File: src/rtl/arb_pkg.sv
// Shared types and width helpers for the round-robin hold arbiter.
package arb_pkg;

  typedef enum logic {
    IDLE    = 1'b0,
    GRANTED = 1'b1
  } arb_state_t;

  // Width of a counter/index able to hold value-1, never narrower than one bit.
  function automatic int clog2_min1(input int value);
    int w;
    w = $clog2(value);
    return (w < 1) ? 1 : w;
  endfunction

endpackage

File: src/rtl/rr_pick.sv
// Combinational rotating-priority picker: scans i_start+1, i_start+2, ... and i_start last.
module rr_pick
  import arb_pkg::*;
#(
  parameter int N_REQ = 4,
  parameter int ID_W  = 2
) (
  input  logic [N_REQ-1:0] i_req,
  input  logic [ID_W-1:0]  i_start,
  input  logic             i_exclude_first,
  output logic             o_found,
  output logic [ID_W-1:0]  o_winner
);

  // w_idx[k] is the requester checked at priority position k (0 = highest).
  logic [ID_W-1:0] w_idx [N_REQ];

  always_comb begin
    for (int k = 0; k < N_REQ; k++) begin
      w_idx[k] = ID_W'((int'(i_start) + k + 1) % N_REQ);
    end
  end

  // Walk from lowest to highest priority so the highest-priority hit is written last.
  // i_exclude_first drops the pointer index itself (the current owner) from the scan.
  always_comb begin
    o_found  = 1'b0;
    o_winner = '0;
    for (int k = N_REQ - 1; k >= 0; k--) begin
      if (i_req[w_idx[k]] && !((k == N_REQ - 1) && i_exclude_first)) begin
        o_found  = 1'b1;
        o_winner = w_idx[k];
      end
    end
  end

endmodule

File: src/rtl/rr_hold_arbiter.sv
// Registered round-robin arbiter: grant held while requested, revoked after MAX_HOLD cycles.
// Define ARB_SVA_EN to compile in embedded concurrent assertions.
module rr_hold_arbiter
  import arb_pkg::*;
#(
  parameter int N_REQ    = 4,
  parameter int MAX_HOLD = 4
) (
  input  logic                     clk,
  input  logic                     rst_n,
  input  logic [N_REQ-1:0]         req,
  output logic [N_REQ-1:0]         gnt,
  output logic                     gnt_valid,
  output logic [$clog2(N_REQ)-1:0] gnt_id,
  output logic                     preempt
);

  localparam int ID_W = clog2_min1(N_REQ);
  localparam int HC_W = clog2_min1(MAX_HOLD + 1);
  localparam logic [HC_W-1:0] HOLD_LIMIT = HC_W'(MAX_HOLD);
  localparam logic [ID_W-1:0] LAST_RST   = ID_W'(N_REQ - 1);

  if ((N_REQ < 2) || (N_REQ > 16)) begin : g_bad_n_req
    $error("rr_hold_arbiter: N_REQ must be in 2..16");
  end
  if (MAX_HOLD < 0) begin : g_bad_max_hold
    $error("rr_hold_arbiter: MAX_HOLD must be >= 0");
  end

  arb_state_t      r_state,   w_state_nx;
  logic [N_REQ-1:0] r_gnt,    w_gnt_nx;
  logic [ID_W-1:0] r_gnt_id,  w_gnt_id_nx;
  logic [ID_W-1:0] r_last_id, w_last_nx;
  logic [HC_W-1:0] r_hold_cnt, w_hold_nx;
  logic            r_preempt, w_preempt_nx;
  logic            r_gnt_valid;

  logic            w_owner_req;
  logic            w_hold_ok;
  logic            w_repick;
  logic            w_excl;
  logic            w_found;
  logic [ID_W-1:0] w_winner;

  // While granted, r_last_id is the current owner.
  assign w_owner_req = req[r_last_id];
  assign w_hold_ok   = (MAX_HOLD == 0) || (r_hold_cnt < HOLD_LIMIT);
  assign w_excl      = (r_state == GRANTED) && !w_owner_req;

  rr_pick #(
    .N_REQ (N_REQ),
    .ID_W  (ID_W)
  ) u_pick (
    .i_req           (req),
    .i_start         (r_last_id),
    .i_exclude_first (w_excl),
    .o_found         (w_found),
    .o_winner        (w_winner)
  );

  always_comb begin
    w_state_nx   = r_state;
    w_gnt_nx     = r_gnt;
    w_gnt_id_nx  = r_gnt_id;
    w_last_nx    = r_last_id;
    w_hold_nx    = r_hold_cnt;
    w_preempt_nx = 1'b0;
    w_repick     = 1'b0;

    case (r_state)
      IDLE: w_repick = 1'b1;
      GRANTED: begin
        if (w_owner_req && w_hold_ok) begin
          // Saturates only in the unlimited case; otherwise the limit stops it first.
          if (r_hold_cnt != '1) w_hold_nx = r_hold_cnt + 1'b1;
        end else begin
          w_preempt_nx = w_owner_req;
          w_repick     = 1'b1;
        end
      end
    endcase

    // A preempted owner remains a candidate, but in last position, so it can be re-granted.
    if (w_repick) begin
      if (w_found) begin
        w_state_nx           = GRANTED;
        w_gnt_nx             = '0;
        w_gnt_nx[w_winner]   = 1'b1;
        w_gnt_id_nx          = w_winner;
        w_last_nx            = w_winner;
        w_hold_nx            = HC_W'(1);
      end else begin
        w_state_nx  = IDLE;
        w_gnt_nx    = '0;
        w_gnt_id_nx = '0;
        w_hold_nx   = '0;
      end
    end
  end

  always_ff @(posedge clk or negedge rst_n) begin
    if (!rst_n) begin
      r_state     <= IDLE;
      r_gnt       <= '0;
      r_gnt_valid <= 1'b0;
      r_gnt_id    <= '0;
      r_last_id   <= LAST_RST;
      r_hold_cnt  <= '0;
      r_preempt   <= 1'b0;
    end else begin
      r_state     <= w_state_nx;
      r_gnt       <= w_gnt_nx;
      r_gnt_valid <= |w_gnt_nx;
      r_gnt_id    <= w_gnt_id_nx;
      r_last_id   <= w_last_nx;
      r_hold_cnt  <= w_hold_nx;
      r_preempt   <= w_preempt_nx;
    end
  end

  assign gnt       = r_gnt;
  assign gnt_valid = r_gnt_valid;
  assign gnt_id    = r_gnt_id;
  assign preempt   = r_preempt;

`ifdef ARB_SVA_EN
  localparam int WAIT_BOUND = (N_REQ - 1) * MAX_HOLD + 1;

  a_onehot: assert property (@(posedge clk) disable iff (!rst_n) $onehot0(gnt));
  a_valid: assert property (@(posedge clk) disable iff (!rst_n) gnt_valid == (|gnt));
  a_preempt: assert property (@(posedge clk) disable iff (!rst_n)
    preempt |-> ($past(r_hold_cnt) == HOLD_LIMIT));

  for (genvar gi = 0; gi < N_REQ; gi++) begin : g_req_sva
    a_gnt_req: assert property (@(posedge clk) disable iff (!rst_n)
      gnt[gi] |-> $past(req[gi]));
  end

  // Bounded wait: count consecutive sampled cycles a request waits ungranted.
  if (MAX_HOLD > 0) begin : g_wait_sva
    for (genvar gi = 0; gi < N_REQ; gi++) begin : g_req
      int r_wait;
      always_ff @(posedge clk or negedge rst_n) begin
        if (!rst_n)                  r_wait <= 0;
        else if (req[gi] && !gnt[gi]) r_wait <= r_wait + 1;
        else                         r_wait <= 0;
      end
      a_wait: assert property (@(posedge clk) disable iff (!rst_n) r_wait <= WAIT_BOUND);
    end
  end
`endif

endmodule

File: config.mk
export PLATFORM = asap7
export DESIGN_NAME = rr_hold_arbiter
export DESIGN_NICKNAME = d
export VERILOG_FILES = /design/src/rtl/arb_pkg.sv /design/src/rtl/rr_pick.sv /design/src/rtl/rr_hold_arbiter.sv
export SDC_FILE = /design/constraint.sdc
export NUM_CORES = 1
export LEC_CHECK = 0
export BUFFER_PORTS_ARGS = -buffer_cell BUFx2_ASAP7_75t_R
export CORE_MARGIN = 2.5
export CORE_UTILIZATION = 55
export CORNER = TC
export DETAILED_ROUTE_END_ITERATION = 7
export GPL_ROUTABILITY_DRIVEN = 0
export GPL_TIMING_DRIVEN = 0
export PLACE_DENSITY = 0.85
export SLEW_MARGIN = 20
export SYNTH_ARGS = -nofsm -noshare
export SYNTH_HDL_FRONTEND = slang
export SYNTH_SLANG_ARGS = --single-unit
File: constraint.sdc
# times in ps, capacitances in fF
create_clock -name clk -period 300 [get_ports clk]
set_input_delay 15 -clock clk [delete_from_list [all_inputs] [get_ports clk]]
set_output_delay 15 -clock clk [all_outputs]
set_load 2 [all_outputs]
==> run summary, run 1 <==
status - finished clean
fmax - 3540 MHz
CP bufs+invs - 3
die area - 90.4 µm²
period utilization - 94.2%
cts bufs inserted - 3
global-route wire length before repair - 355 µm
CTS Sinks - 14
Slew Viols, Final - 0
Setup Crit Path Kind - flop to flop
die width - 9.51 µm
XOR/XNOR Fraction of Synth Area - 1.43%
synthesized instance count - 80
crit end category - flop
drt drc - 0
Fillers - 93
H-tree depth - 1
Top FF cell, synth - DFFASRHQNx1
Final Util - 77.7%
design area - 13.9 µm²
Clock Tree Root - BUFx2
HPWL after DPL - 179 µm
nets - 119
complex-gate fraction of the synthesized area - 20.7%
Seq/Total Area, Yosys - 47.5%
Synth Register Bits - 14
adder-cell share of the synthesized area - 0%
Skew-Pair Late Insertion Delay - 41 ps
setup violation total in the final timing report - 0
Critical Path Start Type - flop
RSZ-0062 raised after global routing - no
Overflow after GRT - 0
DIE HEIGHT - 9.51 µm
post-DR wirelength/cell - 1.55 µm
VDD IR max - 7.03 mV
core area - 17.9 µm²
main combinational cell family by area after synthesis - compound AO/OA/AOI/OAI gates
Initial Utilization - 62.4%
IO Pins - 14
Crit path top cell by count - BUFx6f
worst hold slack - 4.52 ps
Resize count post-CTS - 0
Critical Path RT - 326 ps
simple-gate share of the synthesized area - 19.6%
Distinct cells, synth - 26
Slew Limit Headroom - 80.1%
placed inst area - 13.6 µm²
vias in the first global route - 747
final setup margin - 17.5 ps
CP max stage delay - 68 ps
most frequent cells in the layout - 19 x BUFx2, 17 x INVx1, 14 x DFFASRHQNx1, 14 x TIEHIx1, 6 x OA21x2
vias - 776
r2r endpoint - r_hold_cnt[2]$_DFF_PN0_
CP top delay family - simple AND/OR/NAND/NOR gates
Worst R2R Start - r_last_id[1]$_DFFE_PN1P_
Cell Area, Synth - 11.2 µm²
DRT Pass-1 Iters - 2
final hold vios - 0
Placed Cells - 136
synthesis-to-finish area growth - 24.6%
Antenna Nets Post-Route - 0
maximum capacitance violations - 0
minimum clock period - 282 ps
Arr. time, crit path - 308 ps
PnR Total Power - 0.301 mW
ys async rst share - 100%
via-per-instance ratio - 5.50
PwrDens - 21600 nW/µm²
number of diodes - 0
CP max-delay cell - DFFASRHQNx1
Worst Reg-to-Reg Cells - 7
Worst-path clk slew - 24 ps
reg2reg setup slack - 18 ps
clk_skew - 2.91 ps
Least-Margin Pin Slew - 63.6 ps
CTS tree - done
drt total wl - 218 µm
DRT iter0 DRCs - 25
Leakage - 8.54 nW
Core Rows - 15
Total GRT Usage - 3.14%
largest net degree at the start of global routing - 15
pre-CTS WS - 22.6 ps
Hold Path Class - primary input to asynchronous set/reset pin
I/O Buffers - 13
Final Non-Filler Cells - 141
fraction of layout cells with a size suffix above 1 - 36.9%
commonest non-fill, non-tap cell in the layout - BUFx2
CP max FO - 10
cell chain of the critical path - BUFx6f > NAND2x1 > OA211x2 > OR4x2 > BUFx6f > OR3x1 > INVx2
Final TNS setup - 0 ps
Synth Area per Inst - 0.140 µm²
clk buf depth - 2
YS warnings - 1
timing repair:
action,in CTS,in global routing
hold buffers,2,0
setup buffers,0,0
endpoints found under the hold margin,14,0
kinds of logic (layout without fill, tap and decap cells):
group / after synthesis / after routing
DFF: 14 / 14
and+or+nand+nor: 24 / 24
buffers and inverters: 21 / 39
xor gates and xnor gates: 1 / 1
AOI/OAI and AO/OA: 19 / 19
other: 1 / 14
worst min-delay path: stages:
cell   delay, ps
BUFx2         13
BUFx2         16
BUFx2         37
area by class of cell:
type	instances	area, µm²	area share, %
sequential	14	5.31	38.1
multi-input combinational	44	4.67	33.5
timing repair buffer	15	1.09	7.85
tap	30	0.875	6.28
inverter	18	0.802	5.75
tie	14	0.612	4.39
buffer	3	0.365	2.62
clock buffer	3	0.219	1.57
sequential cells by signal, indices dropped and copies added (netlist names):
signal,cells
r_hold_cnt,3
preempt,1
r_last_id,2
r_state,1
gnt_valid,1
gnt_id,2
gnt,4
synth_stat cells, types with 2 or more instances:
library cell	count	share of area [%]
NAND2x1	5	3.9
AOI21x1	2	2.1
AO21x1	3	2.3
INVx1	17	6.6
OA21x2	6	5.5
AO31x2	2	4.2
NOR2x1	4	3.1
OR3x1	4	3.1
OA211x2	2	2.1
AND3x1	2	1.6
BUFx6f	2	2.6
AND2x2	4	3.1
DFFASRHQNx1	14	47
report_power, final:
group          switching (mW)  leakage [nW]  total [mW]  internal [mW]
clock                  0.0162         0.205      0.0265         0.0104
sequential             0.0145          2.40      0.0967         0.0822
combinational          0.0889          5.94       0.178         0.0886
how the worst max path moves through the flow:
stage               cells past startpoint                      from                       to  slack [ps]
global route                            6  r_last_id[0]$_DFFE_PN1P_         gnt[3]$_DFF_PN0_          11
finish                                  7  r_last_id[1]$_DFFE_PN1P_  r_hold_cnt[2]$_DFF_PN0_          18
global placement                        7  r_last_id[1]$_DFFE_PN1P_  r_hold_cnt[2]$_DFF_PN0_          24
detailed placement                      7  r_last_id[1]$_DFFE_PN1P_  r_hold_cnt[2]$_DFF_PN0_          23
CTS                                     7  r_last_id[1]$_DFFE_PN1P_  r_hold_cnt[2]$_DFF_PN0_          19
floorplan                               7  r_last_id[1]$_DFFE_PN1P_  r_hold_cnt[2]$_DFF_PN0_          33
layer usage:
layer | wire length [µm] | global-route usage, %
M4 | 25 | 1.54
M3 | 106 | 5.97
M2 | 70 | 6.06
M7 | 0 | 0
M5 | 16 | 1.88
M6 | 0 | 0
Note: power is estimated with default switching activity, not from simulation.
==> run 2: changes to the inputs <==
PLACE_DENSITY = 0.84   (was 0.85)
==> run 2 against run 1 <==
Effect of this change: worst hold slack worse by 1.6 ps; clock-buffer cell count increased by 1; critical endpoint unchanged; sequential share of layout area is 0.47 points lower; clock skew is essentially flat; register-to-register slack hardly changed.
==> run summary, run 2 (synthesized netlist as in run 1, its figures left out) <==
PwrDens - 22100 nW/µm² (+2.5%)
Slew Viols, Final - 0 (unchanged)
status - finished clean
Initial Utilization - 62.4% (unchanged)
max reg flops - 4 (unchanged)
largest net degree at the start of global routing - 15 (unchanged)
Overflow after GRT - 0 (unchanged)
die area - 90.4 µm² (unchanged)
DIE HEIGHT - 9.51 µm (unchanged)
cts bufs inserted - 3 (unchanged)
period utilization - 94.0% (-0.17 points)
worst hold slack - 2.96 ps (-1.56 ps)
CP max stage delay - 71 ps (+3 ps)
fmax - 3550 MHz (+0.18%)
Least-Margin Pin Slew - 66.0 ps (+2.41 ps)
setup bufs post-CTS - 0 (unchanged)
RSZ-0062 raised after global routing - no
nets - 119 (unchanged)
drt total wl - 207 µm (-5.0%)
Antenna Nets Post-Route - 0 (unchanged)
DRT iter0 DRCs - 5 (-80%)
Skew-Pair Late Insertion Delay - 43 ps (about the same)
Worst Reg-to-Reg Cells - 6 (-1)
design area - 14.1 µm² (+1.3%)
commonest non-fill, non-tap cell in the layout - BUFx2
post-DR wirelength/cell - 1.46 µm (-5.7%)
Critical Path RT - 329 ps (+3 ps)
HPWL after DPL - 169 µm (-5.9%)
Final TNS setup - 0 ps (unchanged)
Setup Crit Path Kind - flop to flop
drt drc - 0 (unchanged)
I/O Buffers - 13 (unchanged)
H-tree depth - 1 (unchanged)
fraction of layout cells with a size suffix above 1 - 37.5% (+0.56 points)
area of the multi-input gates - 4.67 µm² (unchanged)
maximum capacitance violations - 0 (unchanged)
Arr. time, crit path - 311 ps (+3 ps)
CTS tree - done
CP max FO - 10 (unchanged)
Core Rows - 15 (unchanged)
Total GRT Usage - 3.03% (-0.11 points)
setup violation total in the final timing report - 0 (unchanged)
clk_skew - 2.93 ps (+0.0246 ps)
Worst R2R Start - r_last_id[0]$_DFFE_PN1P_
Fillers - 92 (-1.1%)
final setup margin - 18.0 ps (+0.507 ps)
via-per-instance ratio - 5.49 (-0.32%)
Seq. cell area - 5.31 µm² (unchanged)
crit end category - flop
IO Pins - 14 (unchanged)
Clock Tree Root - BUFx2
CP max-delay cell - DFFASRHQNx1
M3 wire length - 98 µm (-7.5%)
VDD IR max - 6.80 mV (-3.3%)
synthesis-to-finish area growth - 26.2%
CTS Sinks - 14 (unchanged)
reg2reg setup slack - 18 ps (about the same)
clk buf depth - 2 (unchanged)
placed inst area - 13.6 µm² (unchanged)
Slew Limit Headroom - 79.4% (-0.75 points)
vias in the first global route - 747 (unchanged)
final hold vios - 0 (unchanged)
cell chain of the critical path - INVx1 > OA211x2 > OR4x2 > BUFx6f > OR3x1 > INVx2
global-route wire length before repair - 336 µm (-5.4%)
wl on M2 - 71 µm (+1.4%)
number of diodes - 0 (unchanged)
Hold Path Class - primary input to asynchronous set/reset pin
core area - 17.9 µm² (unchanged)
most frequent cells in the layout - 19 x BUFx2, 17 x INVx1, 14 x DFFASRHQNx1, 14 x TIEHIx1, 6 x OA21x2
Worst-path clk slew - 25 ps (+2 ps)
Leakage - 8.78 nW (+2.8%)
Critical Path Start Type - flop
r2r endpoint - r_hold_cnt[2]$_DFF_PN0_
pre-CTS WS - 23.4 ps (+0.815 ps)
Final Util - 78.7% (+0.98 points)
DRT Pass-1 Iters - 2 (unchanged)
M4 WL - 25 µm (unchanged)
die width - 9.51 µm (unchanged)
vias - 779 (+0.39%)
minimum clock period - 282 ps (-0.507 ps)
## run 2: cell count changes in the layout (fill, tap and decap cells not counted)
cell / previous run / this run
BUFx8: 0 / 1
## run 2: layout make-up
| type | instances | area share (%) |
|---|---|---|
| tap | 30 | 6.20 |
| sequential | 14 | 37.6 |
| tie | 14 | 4.34 |
| inverter | 18 | 5.68 |
| timing repair buffer | 15 | 7.75 |
| buffer | 3 | 2.58 |
| multi-input combinational | 44 | 33.1 |
| clock buffer | 4 | 2.79 |
## run 2: metrics by stage
step	std cells	power, mW
floorplan	93	0.245
global placement	136	0.273
detailed placement	136	0.276
CTS	142	0.314
global route	142	0.324
finish	142	0.312
## run 2: repair_timing
item / CTS / global route
hold buffers: 2 / 0
hold endpoints to repair: 14 / 0
resized for setup: 0 / 0
## run 2: worst max path at each step
| stage | slack [ps] | start | endpoint | cells after the start |
|---|---|---|---|---|
| 2_1_floorplan | 33 | r_last_id[1]$_DFFE_PN1P_ | r_hold_cnt[2]$_DFF_PN0_ | 7 |
| 3_3_place_gp | 24 | r_last_id[1]$_DFFE_PN1P_ | r_hold_cnt[2]$_DFF_PN0_ | 7 |
| 3_5_place_dp | 23 | r_last_id[1]$_DFFE_PN1P_ | r_hold_cnt[2]$_DFF_PN0_ | 7 |
| 4_1_cts | 20 | r_last_id[1]$_DFFE_PN1P_ | r_hold_cnt[2]$_DFF_PN0_ | 7 |
| 5_1_grt | 12 | r_last_id[0]$_DFFE_PN1P_ | r_hold_cnt[2]$_DFF_PN0_ | 6 |
| 6_report | 18 | r_last_id[0]$_DFFE_PN1P_ | r_hold_cnt[2]$_DFF_PN0_ | 6 |
## run 2: layer usage
metal	vias to the layer above	GRT usage [%]	share of wire, %
M6	0	0	0
M2	413	5.93	34
M7	-	0	0
M4	10	1.63	12
M3	47	5.59	47
M1	309	-	-
M5	0	1.79	5.3
## run 2: report_power, final
part	internal [mW]	switching [mW]
combinational	0.0887	0.0884
sequential	0.0821	0.0142
clock	0.0214	0.0175
total	0.192	0.120
## run 2: critical path, delay by kind of cell, from the launching register on
| family | cells | cell delay, ps |
|---|---|---|
| and+or+nand+nor | 2 | 87 |
| AOI/OAI and AO/OA | 1 | 46 |
| buffers and inverters | 3 | 62 |
| DFF | 1 | 71 |
==> run 3: changes to the inputs <==
CORE_UTILIZATION = 57   (was 55)
PLACE_DENSITY = 0.85   (was 0.84)
SYNTH_HIERARCHICAL = 1   (was not set)
SYNTH_MINIMUM_KEEP_SIZE = 0   (was not set)
==> run 3 against run 2 <==
Effect of this change: the flow now finishes with violations (setup timing); clock-buffer cell count did not move; sequential power rose by 5%; non-clock buffer count rose by 11; die area rose by 14%; first-iteration DRC count rose to 8.4 times the previous value; maximum frequency fell by 21%; global-route usage rose by 0.41 points; cell count rose by 32%; cell area rose by 34%; critical path type unchanged; largest cell class is now multi-input gates.
==> run summary, run 3 <==
failing checks - setup timing
most frequent cells in the layout - 18 x BUFx2, 15 x INVx1, 14 x DFFASRHQNx1, 14 x TIEHIx1, 10 x BUFx3
Leakage - 12.9 nW (+48%)
maximum capacitance violations - 0 (unchanged)
HPWL after DPL - 218 µm (+29%)
Worst-path clk slew - 25 ps (about the same)
I/O Buffers - 13 (unchanged)
Setup Crit Path Kind - flop to flop
cts bufs inserted - 3 (unchanged)
Skew-Pair Late Insertion Delay - 43 ps (about the same)
CP top delay family - compound AO/OA/AOI/OAI gates
Antenna Nets Post-Route - 0 (unchanged)
CP bufs+invs - 0 (-3)
synthesized instance count - 111 (+39%)
final hold vios - 0 (unchanged)
final setup margin - -56.3 ps (-74.4 ps)
CP max-delay cell - DFFASRHQNx1
top cells by count, synth - 17 x INVx1, 14 x DFFASRHQNx1, 8 x AO21x1, 8 x NAND2x1, 8 x OA21x2
Slew Limit Headroom - 77.9% (-1.5 points)
period utilization - 119% (+25 points)
Arr. time, crit path - 381 ps (+70 ps)
Synth Area per Inst - 0.135 µm² (-3.1%)
core area - 24.7 µm² (+38%)
top sig layer - M5
Initial Utilization - 60.9% (-1.4 points)
vias in the first global route - 1045 (+40%)
Critical Path RT - 325 ps (-4 ps)
fmax - 2810 MHz (-21%)
max reg flops - 4 (unchanged)
Total GRT Usage - 3.44% (+0.41 points)
VDD IR max - 10.9 mV (+60%)
PnR Total Power - 0.459 mW (+47%)
synth top area cells - DFFASRHQNx1 35%, OA21x2 5.4%, INVx1 4.9%
minimum clock period - 356 ps (+74.4 ps)
Synth Register Bits - 14 (unchanged)
Clock Tree Root - BUFx2
global-route wire length before repair - 461 µm (+37%)
Worst Reg-to-Reg Cells - 11 (+5)
Top FF cell, synth - DFFASRHQNx1
Cell Area, Synth - 15.0 µm² (+34%)
Critical Path Start Type - flop
DIE HEIGHT - 10.1 µm (+6.6%)
die area - 103 µm² (+14%)
largest net degree at the start of global routing - 15 (unchanged)
DRT iter0 DRCs - 42 (+37)
nets - 159 (+34%)
M4 WL - 33 µm (+32%)
ys async rst share - 100% (unchanged)
setup violation total in the final timing report - 11 (+11)
crit end category - flop
H-tree depth - 1 (unchanged)
CTS tree - done
Least-Margin Pin Slew - 70.7 ps (+4.69 ps)
Hold Path Class - primary input to asynchronous set/reset pin
wl on M2 - 112 µm (+58%)
Placed Cells - 173 (+27%)
Slew Viols, Final - 0 (unchanged)
clk_skew - 3.08 ps (+0.148 ps)
DRT Pass-1 Iters - 2 (unchanged)
critical path depth - 11 (+5)
die width - 10.1 µm (+6.6%)
Distinct cells, synth - 30 (+15%)
status - finished with violations
worst hold slack - 2.62 ps (-0.337 ps)
via-per-instance ratio - 6.27 (+14%)
fraction of layout cells with a size suffix above 1 - 43.4% (+5.9 points)
Final Non-Filler Cells - 188 (+32%)
number of diodes - 0 (unchanged)
M3 wire length - 144 µm (+47%)
drt drc - 0 (unchanged)
CP max stage delay - 76 ps (+4 ps)
CTS Sinks - 14 (unchanged)
vias - 1178 (+51%)
synthesis-to-finish area growth - 26.2% (about the same)
cell chain of the critical path - AND2x2 > AO211x2 > OA21x2 > NOR2x1 > OR3x1 > AOI21x1 > AO32x2 > NAND2x2 > OR2x2 > AO221x1 > OAI21x1
commonest non-fill, non-tap cell in the layout - BUFx2
count leader, synth - INVx1
RSZ-0062 raised after global routing - yes
Overflow after GRT - 0 (unchanged)
PwrDens - 24200 nW/µm² (+9.3%)
Seq/Total Area, Yosys - 35.3% (-12 points)
YS warnings - 33 (+32)
post-DR wirelength/cell - 1.60 µm (+9.5%)
CP max FO - 5 (-5)
IO Pins - 14 (unchanged)
clk buf depth - 2 (unchanged)
top cell type's share of synthesized area - 35.3% (-12 points)
Core Rows - 18 (+3)
drt total wl - 300 µm (+45%)
Synth area leader - DFFASRHQNx1
-- run 3: cell count changes in the layout (fill, tap and decap cells not counted), sizes merged, moves of 3 or more --
| cell | previous run | this run |
|---|---|---|
| OAI21 | 0 | 3 |
| AOI22 | 0 | 3 |
| AO221 | 0 | 5 |
| AO21 | 4 | 9 |
| BUF | 22 | 33 |
| NAND2 | 5 | 8 |
| AO22 | 0 | 3 |
-- run 3: cell type report --
cell class | instances | area, µm²
tie | 14 | 0.612
clock buffer | 4 | 0.394
multi-input combinational | 72 | 8.15
inverter | 19 | 0.904
buffer | 3 | 0.437
timing repair buffer | 26 | 2.11
sequential | 14 | 5.31
fill | 125 | 5.70
tap | 36 | 1.05
-- run 3: repair_timing --
item,4_1_cts,5_1_grt
hold buffers,2,0
pin swaps,8,10
setup endpoints to repair,11,11
resized for setup,1,1
gates cloned,0,0
setup buffers,5,6
endpoints found under the hold margin,14,0
-- run 3: power by group --
part	leakage, nW	internal [mW]	switching (mW)
clock network	0.443	0.0214	0.0176
logic	10.1	0.159	0.160
registers	2.36	0.0827	0.0179
-- run 3: worst min-delay path: cells and delay by family --
| family | cells | cell delay, ps |
|---|---|---|
| buf+inv | 3 | 65 |
-- run 3: metrics by stage --
stage / instance area, µm² / util (%) / setup slack (ps) / setup TNS [ps]
2_1_floorplan: 15.6 / - / -63.9 / -338
5_1_grt: 19.0 / 76.9 / -66.8 / -544
3_5_place_dp: 17.6 / 71.5 / -86.5 / -528
3_3_place_gp: 17.6 / 71.5 / -79.9 / -483
6_report: 19.0 / 76.9 / -56.3 / -421
4_1_cts: 18.5 / 75.1 / -72.1 / -535
-- run 3: worst paths after layout --
kind	from	to	slack (ps)
setup / recovery	r_last_id[1]$_DFFE_PN1P_	gnt[2]$_DFF_PN0_	-56
setup reg to reg	r_last_id[1]$_DFFE_PN1P_	gnt[2]$_DFF_PN0_	-56
hold reg to reg	gnt[2]$_DFF_PN0_	gnt[2]$_DFF_PN0_	60
hold / removal	rst_n	preempt$_DFF_PN0_	3
max in group asynchronous	rst_n	r_last_id[0]$_DFFE_PN1P_	255
min in group clk	req[2]	preempt$_DFF_PN0_	31
-- run 3: cells by family (layout without fill, tap and decap cells) --
| kind of cell | Yosys count | after routing | share of synthesized area, % |
|---|---|---|---|
| compound gates | 43 | 43 | 34.9 |
| simple gates | 28 | 28 | 17.7 |
| buf+inv | 24 | 52 | 10.7 |
| flops | 14 | 14 | 35.3 |
| other cells | 1 | 14 | 0.291 |
| xor+xnor | 1 | 1 | 1.07 |
-- run 3: routing by layer --
metal  global-route usage [%]  up-vias
M1                          -      458
M2                       7.64      625
M3                       6.37       85
M4                       1.80       10
M5                      0.973        0
M6                          0        0
M7                          0        -
